[config.mk]
export PLATFORM = asap7
export DESIGN_NAME = fetch_unit
export DESIGN_NICKNAME = d
export VERILOG_FILES = /design/src/rtl/cpu_pkg.sv /design/src/rtl/fetch_pc_calc.sv /design/src/rtl/fetch_unit.sv
export SDC_FILE = /design/constraint.sdc
export NUM_CORES = 1
export LEC_CHECK = 0
export BUFFER_PORTS_ARGS = -buffer_cell BUFx2_ASAP7_75t_R
export CAP_MARGIN = 20
export CORE_ASPECT_RATIO = 2
export CORE_MARGIN = 0.5
export CORE_UTILIZATION = 43
export CORNER = TC
export DETAILED_ROUTE_END_ITERATION = 10
export PLACE_DENSITY_LB_ADDON = 0.3
export SYNTH_ARGS = -nofsm -noshare
export SYNTH_HDL_FRONTEND = slang
export SYNTH_SLANG_ARGS = --single-unit
[constraint.sdc]
# times in ps, capacitances in fF
create_clock -name clk -period 551 [get_ports clk]
set_input_delay 27.55 -clock clk [delete_from_list [all_inputs] [get_ports clk]]
set_output_delay 27.55 -clock clk [all_outputs]
set_load 2 [all_outputs]
[src/rtl/cpu_pkg.sv]
// cpu_pkg: instruction field positions, opcodes and fetch FSM states shared across the CPU
package cpu_pkg;
  localparam int OPCODE_MSB = 31;
  localparam int OPCODE_LSB = 27;
  localparam int RS_MSB = 26;
  localparam int RS_LSB = 22;
  localparam int RT_MSB = 21;
  localparam int RT_LSB = 17;
  localparam int RD_MSB = 16;
  localparam int RD_LSB = 12;
  localparam int IMM_MSB = 11;
  localparam int IMM_LSB = 0;
  localparam int IMM_W = 12;
  localparam logic [4:0] OP_JUMP = 5'b10010;
  localparam logic [4:0] OP_BEQ = 5'b10011;
  localparam logic [4:0] OP_BNE = 5'b10100;
  localparam logic [4:0] OP_BLT = 5'b10101;
  localparam logic [4:0] OP_BGT = 5'b10110;
  localparam logic [4:0] OP_BGE = 5'b10111;
  localparam logic [4:0] OP_BLE = 5'b11000;
  typedef enum logic [1:0] {FS_IDLE, FS_WAIT, FS_FAULT} fetch_state_e;
endpackage

[src/rtl/fetch_pc_calc.sv]
// fetch_pc_calc: next PC from jump (absolute), taken branch (relative) or sequential, modulo 2^PC_W
module fetch_pc_calc import cpu_pkg::*; #(
  parameter int PC_W = 16
) (
  input  logic [PC_W-1:0]  pc,
  input  logic [IMM_W-1:0] imm,
  input  logic             jump,
  input  logic             branch_taken,
  output logic [PC_W-1:0]  next_pc
);
  assign next_pc = jump ? PC_W'(imm) :
                   branch_taken ? pc + PC_W'(1) + PC_W'($signed(imm)) : pc + PC_W'(1);
endmodule

[src/rtl/fetch_unit.sv]
// fetch_unit: PC and instruction register with ready-handshake fetch; FETCH_TIMEOUT_EN adds a sticky fetch watchdog
module fetch_unit import cpu_pkg::*; #(
  parameter int              PC_W           = 16,
  parameter logic [PC_W-1:0] RESET_PC       = '0,
  parameter int              TIMEOUT_CYCLES = 255
) (
  input  logic            clk,
  input  logic            reset,
  input  logic            fetch_en,
  input  logic            pc_update,
  input  logic            branch_taken,
  input  logic            jump,
  output logic            imem_req,
  output logic [PC_W-1:0] imem_addr,
  input  logic            imem_ready,
  input  logic [31:0]     imem_rdata,
  output logic [31:0]     instruction,
  output logic            instr_valid,
  output logic [PC_W-1:0] pc,
  output logic            busy,
  output logic            fetch_fault
);
  fetch_state_e state, state_nx;
  logic pending, idle, go, done, timeout;
  logic [PC_W-1:0] next_pc;
  assign idle = state == FS_IDLE;
  assign go = idle && (pending || (fetch_en && !pc_update));
  assign imem_req = state == FS_WAIT;
  assign busy = imem_req;
  assign imem_addr = pc;
  assign done = imem_req && imem_ready;
  fetch_pc_calc #(.PC_W(PC_W)) u_pc_calc (
    .pc(pc),
    .imm(instruction[IMM_MSB:IMM_LSB]),
    .jump(jump),
    .branch_taken(branch_taken),
    .next_pc(next_pc)
  );
`ifdef FETCH_TIMEOUT_EN
  localparam int CW = $clog2(TIMEOUT_CYCLES + 1);
  logic [CW-1:0] cnt;
  assign timeout = imem_req && !imem_ready && cnt == CW'(TIMEOUT_CYCLES - 1);
  always_ff @(posedge clk or negedge reset)
    if (!reset) begin
      cnt <= '0;
      fetch_fault <= 1'b0;
    end else begin
      cnt <= go ? '0 : imem_req ? cnt + 1'b1 : cnt;
      if (timeout) fetch_fault <= 1'b1;
    end
`else
  logic unused_timeout;
  assign unused_timeout = ^TIMEOUT_CYCLES;
  assign timeout = 1'b0;
  assign fetch_fault = 1'b0;
`endif
  always_ff @(posedge clk or negedge reset)
    if (!reset) state <= FS_IDLE;
    else state <= state_nx;
  always_comb begin
    state_nx = state;
    if (go) state_nx = FS_WAIT;
    else if (done) state_nx = FS_IDLE;
    else if (timeout) state_nx = FS_FAULT;
  end
  // fetch_en together with pc_update is deferred so the fetch uses the updated PC
  always_ff @(posedge clk or negedge reset)
    if (!reset) begin
      pc <= RESET_PC;
      instruction <= '0;
      instr_valid <= 1'b0;
      pending <= 1'b0;
    end else begin
      if (idle && pc_update) pc <= next_pc;
      if (done) instruction <= imem_rdata;
      instr_valid <= (go || (idle && pc_update)) ? 1'b0 : done ? 1'b1 : instr_valid;
      pending <= go ? 1'b0 : pending | (idle && fetch_en && pc_update);
    end
endmodule

==> flow_summary_export.csv <==
group,metric,value,unit
sta,hold_viol,0,
drt,wl_per_cell,1.87,um
sta,slew_headroom,27.9,%
setup_path,cpPeakStageDelay,92,ps
clocking,postCtsSetupBuffers,0,
global_route,grt_pass1_wl,2210,um
drt,wl,1370,um
die,dieArea,165,um^2
setup_path,crit_path_start_kind,"register",
layout,postLayoutCoreUtil,53.2,%
power_and_ir_drop,power.internal,0.499,mW
worst_hold_path,hp-class,"in2reg",
layout,nNetsFinal,653,
die,io_pins,107,
place,pre_cts_slack,30.7,ps
synthesis,synth_compound_area_share,21.8,%
synthesis,yosysSeqAreaShare,32.4,%
sta,post-route-worst-setup-slack,24.3,ps
die,core,136,um^2
power_and_ir_drop,p_sw_share,44.7,%
clocking,clk_latency,60,ps
place,dpl.hpwl,1030,um
clocking,cts_tree,"built",
setup_path,critPathRequiredTime,595,ps
synthesis,synth_cell_types,46,
setup_path,critPathLaunch,"imem_addr[0]$_DFFE_PN0P_",
sta,fin_crit_sh,95.6,%
sta,finClkSkew,4.98,ps
drt,viasPerCell,6.55,
sta,setup_viol,0,
setup_path,cpMaxStageDelayCell,"DFFASRHQNx1",
worst_hold_path,min_from,"pc_update",
place,dp.cells,693,
drt,drtPass1Iterations,4,
synthesis,synth_common_cells,"AND3x1 (59), INVx1 (58), DFFASRHQNx1 (51)",
power_and_ir_drop,power_leakage,48.8,nW
layout,stdcell_count,734,
drt,drt_iter0_drc,80,
global_route,first_global_vias,4801,
power_and_ir_drop,seqPwrFrac,27.5,%
synthesis,netlist_area,59.7,um^2
sta,worst_pin_slew,231,ps
setup_path,crit_fanout,9,
clocking,cts_root_buffer,"BUFx4",
global_route,globalRoute.totalOverflow,0,
place,numPortBuffers,105,
setup_path,crit_type,"reg2reg",
layout,insertedDiodeCount,0,
sta,drv_slew,0,
layout,drive_gt1_share,39.9,%
synthesis,async_flop_share,100,%
clocking,clock-sinks,51,
power_and_ir_drop,power_frac_comb,66.5,%
setup_path,cp_top_family,"compound AO/OA/AOI/OAI gates",
synthesis,yosys.area_share.simple,25.1,%
synthesis,synth_top_area_share,32.4,%
die,die_y,17.7,um
run,timing.max_cap.violations,0,
synthesis,synthCells,461,
setup_path,path_buf_inv,1,
power_and_ir_drop,power.density,12500,nW/um^2
setup_path,crit_chain,"XOR2x2 -> FAx1 -> FAx1 -> INVx1 -> AND3x1 -> OR4x1 -> OA211x2 -> OA31x2 -> OAI21x1 -> XNOR2x2 -> AND4x1 -> AO211x2",
synthesis,synth_seq_cells,51,
die,die_w,9.33,um
sta,setup_tns,0,ps
clocking,cts_buffer_depth,2,
outcome,status,"complete, no violations",
synthesis,synthFlopType,"DFFASRHQNx1",
die,num_rows,61,
sta,rsz0062_at_grt,"false",
drt,route.detailed.drc,0,
synthesis,synth_comb_area_leader,"simple AND/OR/NAND/NOR gates",
clocking,cts_buffers,5,
place,gp_congestion,0.567,
setup_path,crit_arrival,571,ps
power_and_ir_drop,p_sw,0.404,mW
sta,final.min_clock_period,527,ps
synthesis,yosys-top-cells-area,"DFFASRHQNx1 (32%), AND3x1 (8.6%), AO21x1 (6.7%)",
clocking,cts-htree-levels,2,
drt,num_vias,4805,
synthesis,syn_area_per_cell,0.129,um^2
sta,fmax,1900,MHz
synthesis,yosysTopAreaCell,"DFFASRHQNx1",
drt,ant_nets,0,
clocking,clk_pin_slew,30,ps
setup_path,end_kind,"register",
synthesis,yosysMostFrequentCell,"AND3x1",
die,initial_utilization,43.9,%
layout,syn_to_final_growth,21.3,%
clocking,cts_resized,0,
synthesis,synthXorXnorAreaFrac,7.53,%
power_and_ir_drop,clockPowerShare,6.1,%
setup_path,reg2reg_from,"imem_addr[0]$_DFFE_PN0P_",
global_route,grt_max_degree,52,
global_route,grt_use_total,10.4,%
synthesis,synth_fa_ha_area_share,1.83,%
power_and_ir_drop,vdd_drop_max,2.43,mV
synthesis,ys_warn_count,1,
setup_path,crit_top_cell,"FAx1",
## cells in the final DEF (no fill, tap or decap), drive strengths merged, types with 2 or more instances in the layout
master	instances
AND2	15
AND3	59
AND4	6
AND5	3
AO21	46
AO211	2
AO221	7
AO32	5
AOI21	3
AOI211	6
BUF	146
DFFASRHQN	51
FA	2
INV	62
MAJ	5
NAND2	18
NAND3	5
NOR2	6
NOR3	4
OA21	11
OA211	9
OA31	8
OAI21	8
OR2	10
OR3	20
OR4	10
TIEHI	51
XNOR2	25
XOR2	3
## worst paths after layout
check	to	slack, ps	depth (start not counted)
min	imem_addr[12]$_DFFE_PN0P_	2	3
max	imem_addr[11]$_DFFE_PN0P_	24	12
min reg2reg	instr_valid$_DFFE_PN0P_	57	1
max in group asynchronous	imem_addr[14]$_DFFE_PN0P_	496	1
max reg2reg	imem_addr[11]$_DFFE_PN0P_	24	12
min in group asynchronous	instruction[30]$_DFFE_PN0P_	9	1
## logic make-up after synthesis
group | after synthesis
DFF | 51
AOI/OAI and AO/OA | 109
xor gates and xnor gates | 28
other | 2
and+or+nand+nor | 157
buffers and inverters | 107
adders and majority gates | 7
## power groups by stage
stage / clock network, mW / registers, mW / logic [mW]
5_1_grt: 0.0588 / 0.253 / 0.626
3_3_place_gp: 0 / 0.251 / 0.587
2_1_floorplan: 0 / 0.221 / 0.529
3_5_place_dp: 0 / 0.252 / 0.593
4_1_cts: 0.0562 / 0.248 / 0.600
6_report: 0.0549 / 0.248 / 0.600
## cell type report
cell class / count / area [um^2]
Clock buffer: 5 / 0.510
Clock inverter: 2 / 0.160
Fill cell: 741 / 63.7
Inverter: 60 / 2.65
Multi-Input combinational cell: 301 / 33.6
Sequential cell: 51 / 19.3
Tap cell: 122 / 3.56
Tie cell: 52 / 2.27
Timing Repair Buffer: 141 / 10.3
## per-layer routing
layer  GRT usage, %  up-vias  routed length, um
M1                -     1820                  -
M6                0        0                  0
M3             25.7      281                789
M5             3.04        0                 50
M2             19.1     2645                443
M7                0        -                  0
M4             2.11       59                 88
## flip-flops by register name, summed over array words and instances (netlist names)
name	cells
pending	1
instruction	32
imem_addr	16
state	1
instr_valid	1
## through the flow
stage	total power, mW	instance area (um^2)	hold WS, ps
floorplan	0.750	61.9	6.39
detailed placement	0.845	69.2	57.6
global placement	0.837	69.2	57.6
finish	0.903	72.4	2.46
CTS	0.904	72.4	1.54
global route	0.938	72.4	1.55
## timing repair
item / 4_1_cts / 5_1_grt
endpoints found under the setup margin: 0 / 0
hold endpoints to repair: 34 / 0
hold buffers: 34 / 0
## worst reg2reg max path: stages (launching register included)
cell and delay (ps):
DFFASRHQNx1 92, XOR2x2 51, FAx1 35, FAx1 42, INVx1 23, AND3x1 22
OR4x1 41, OA211x2 35, OA31x2 30, OAI21x1 41, XNOR2x2 44, AND4x1 32
AO211x2 25
No activity file was read; power rests on OpenSTA's default activity.
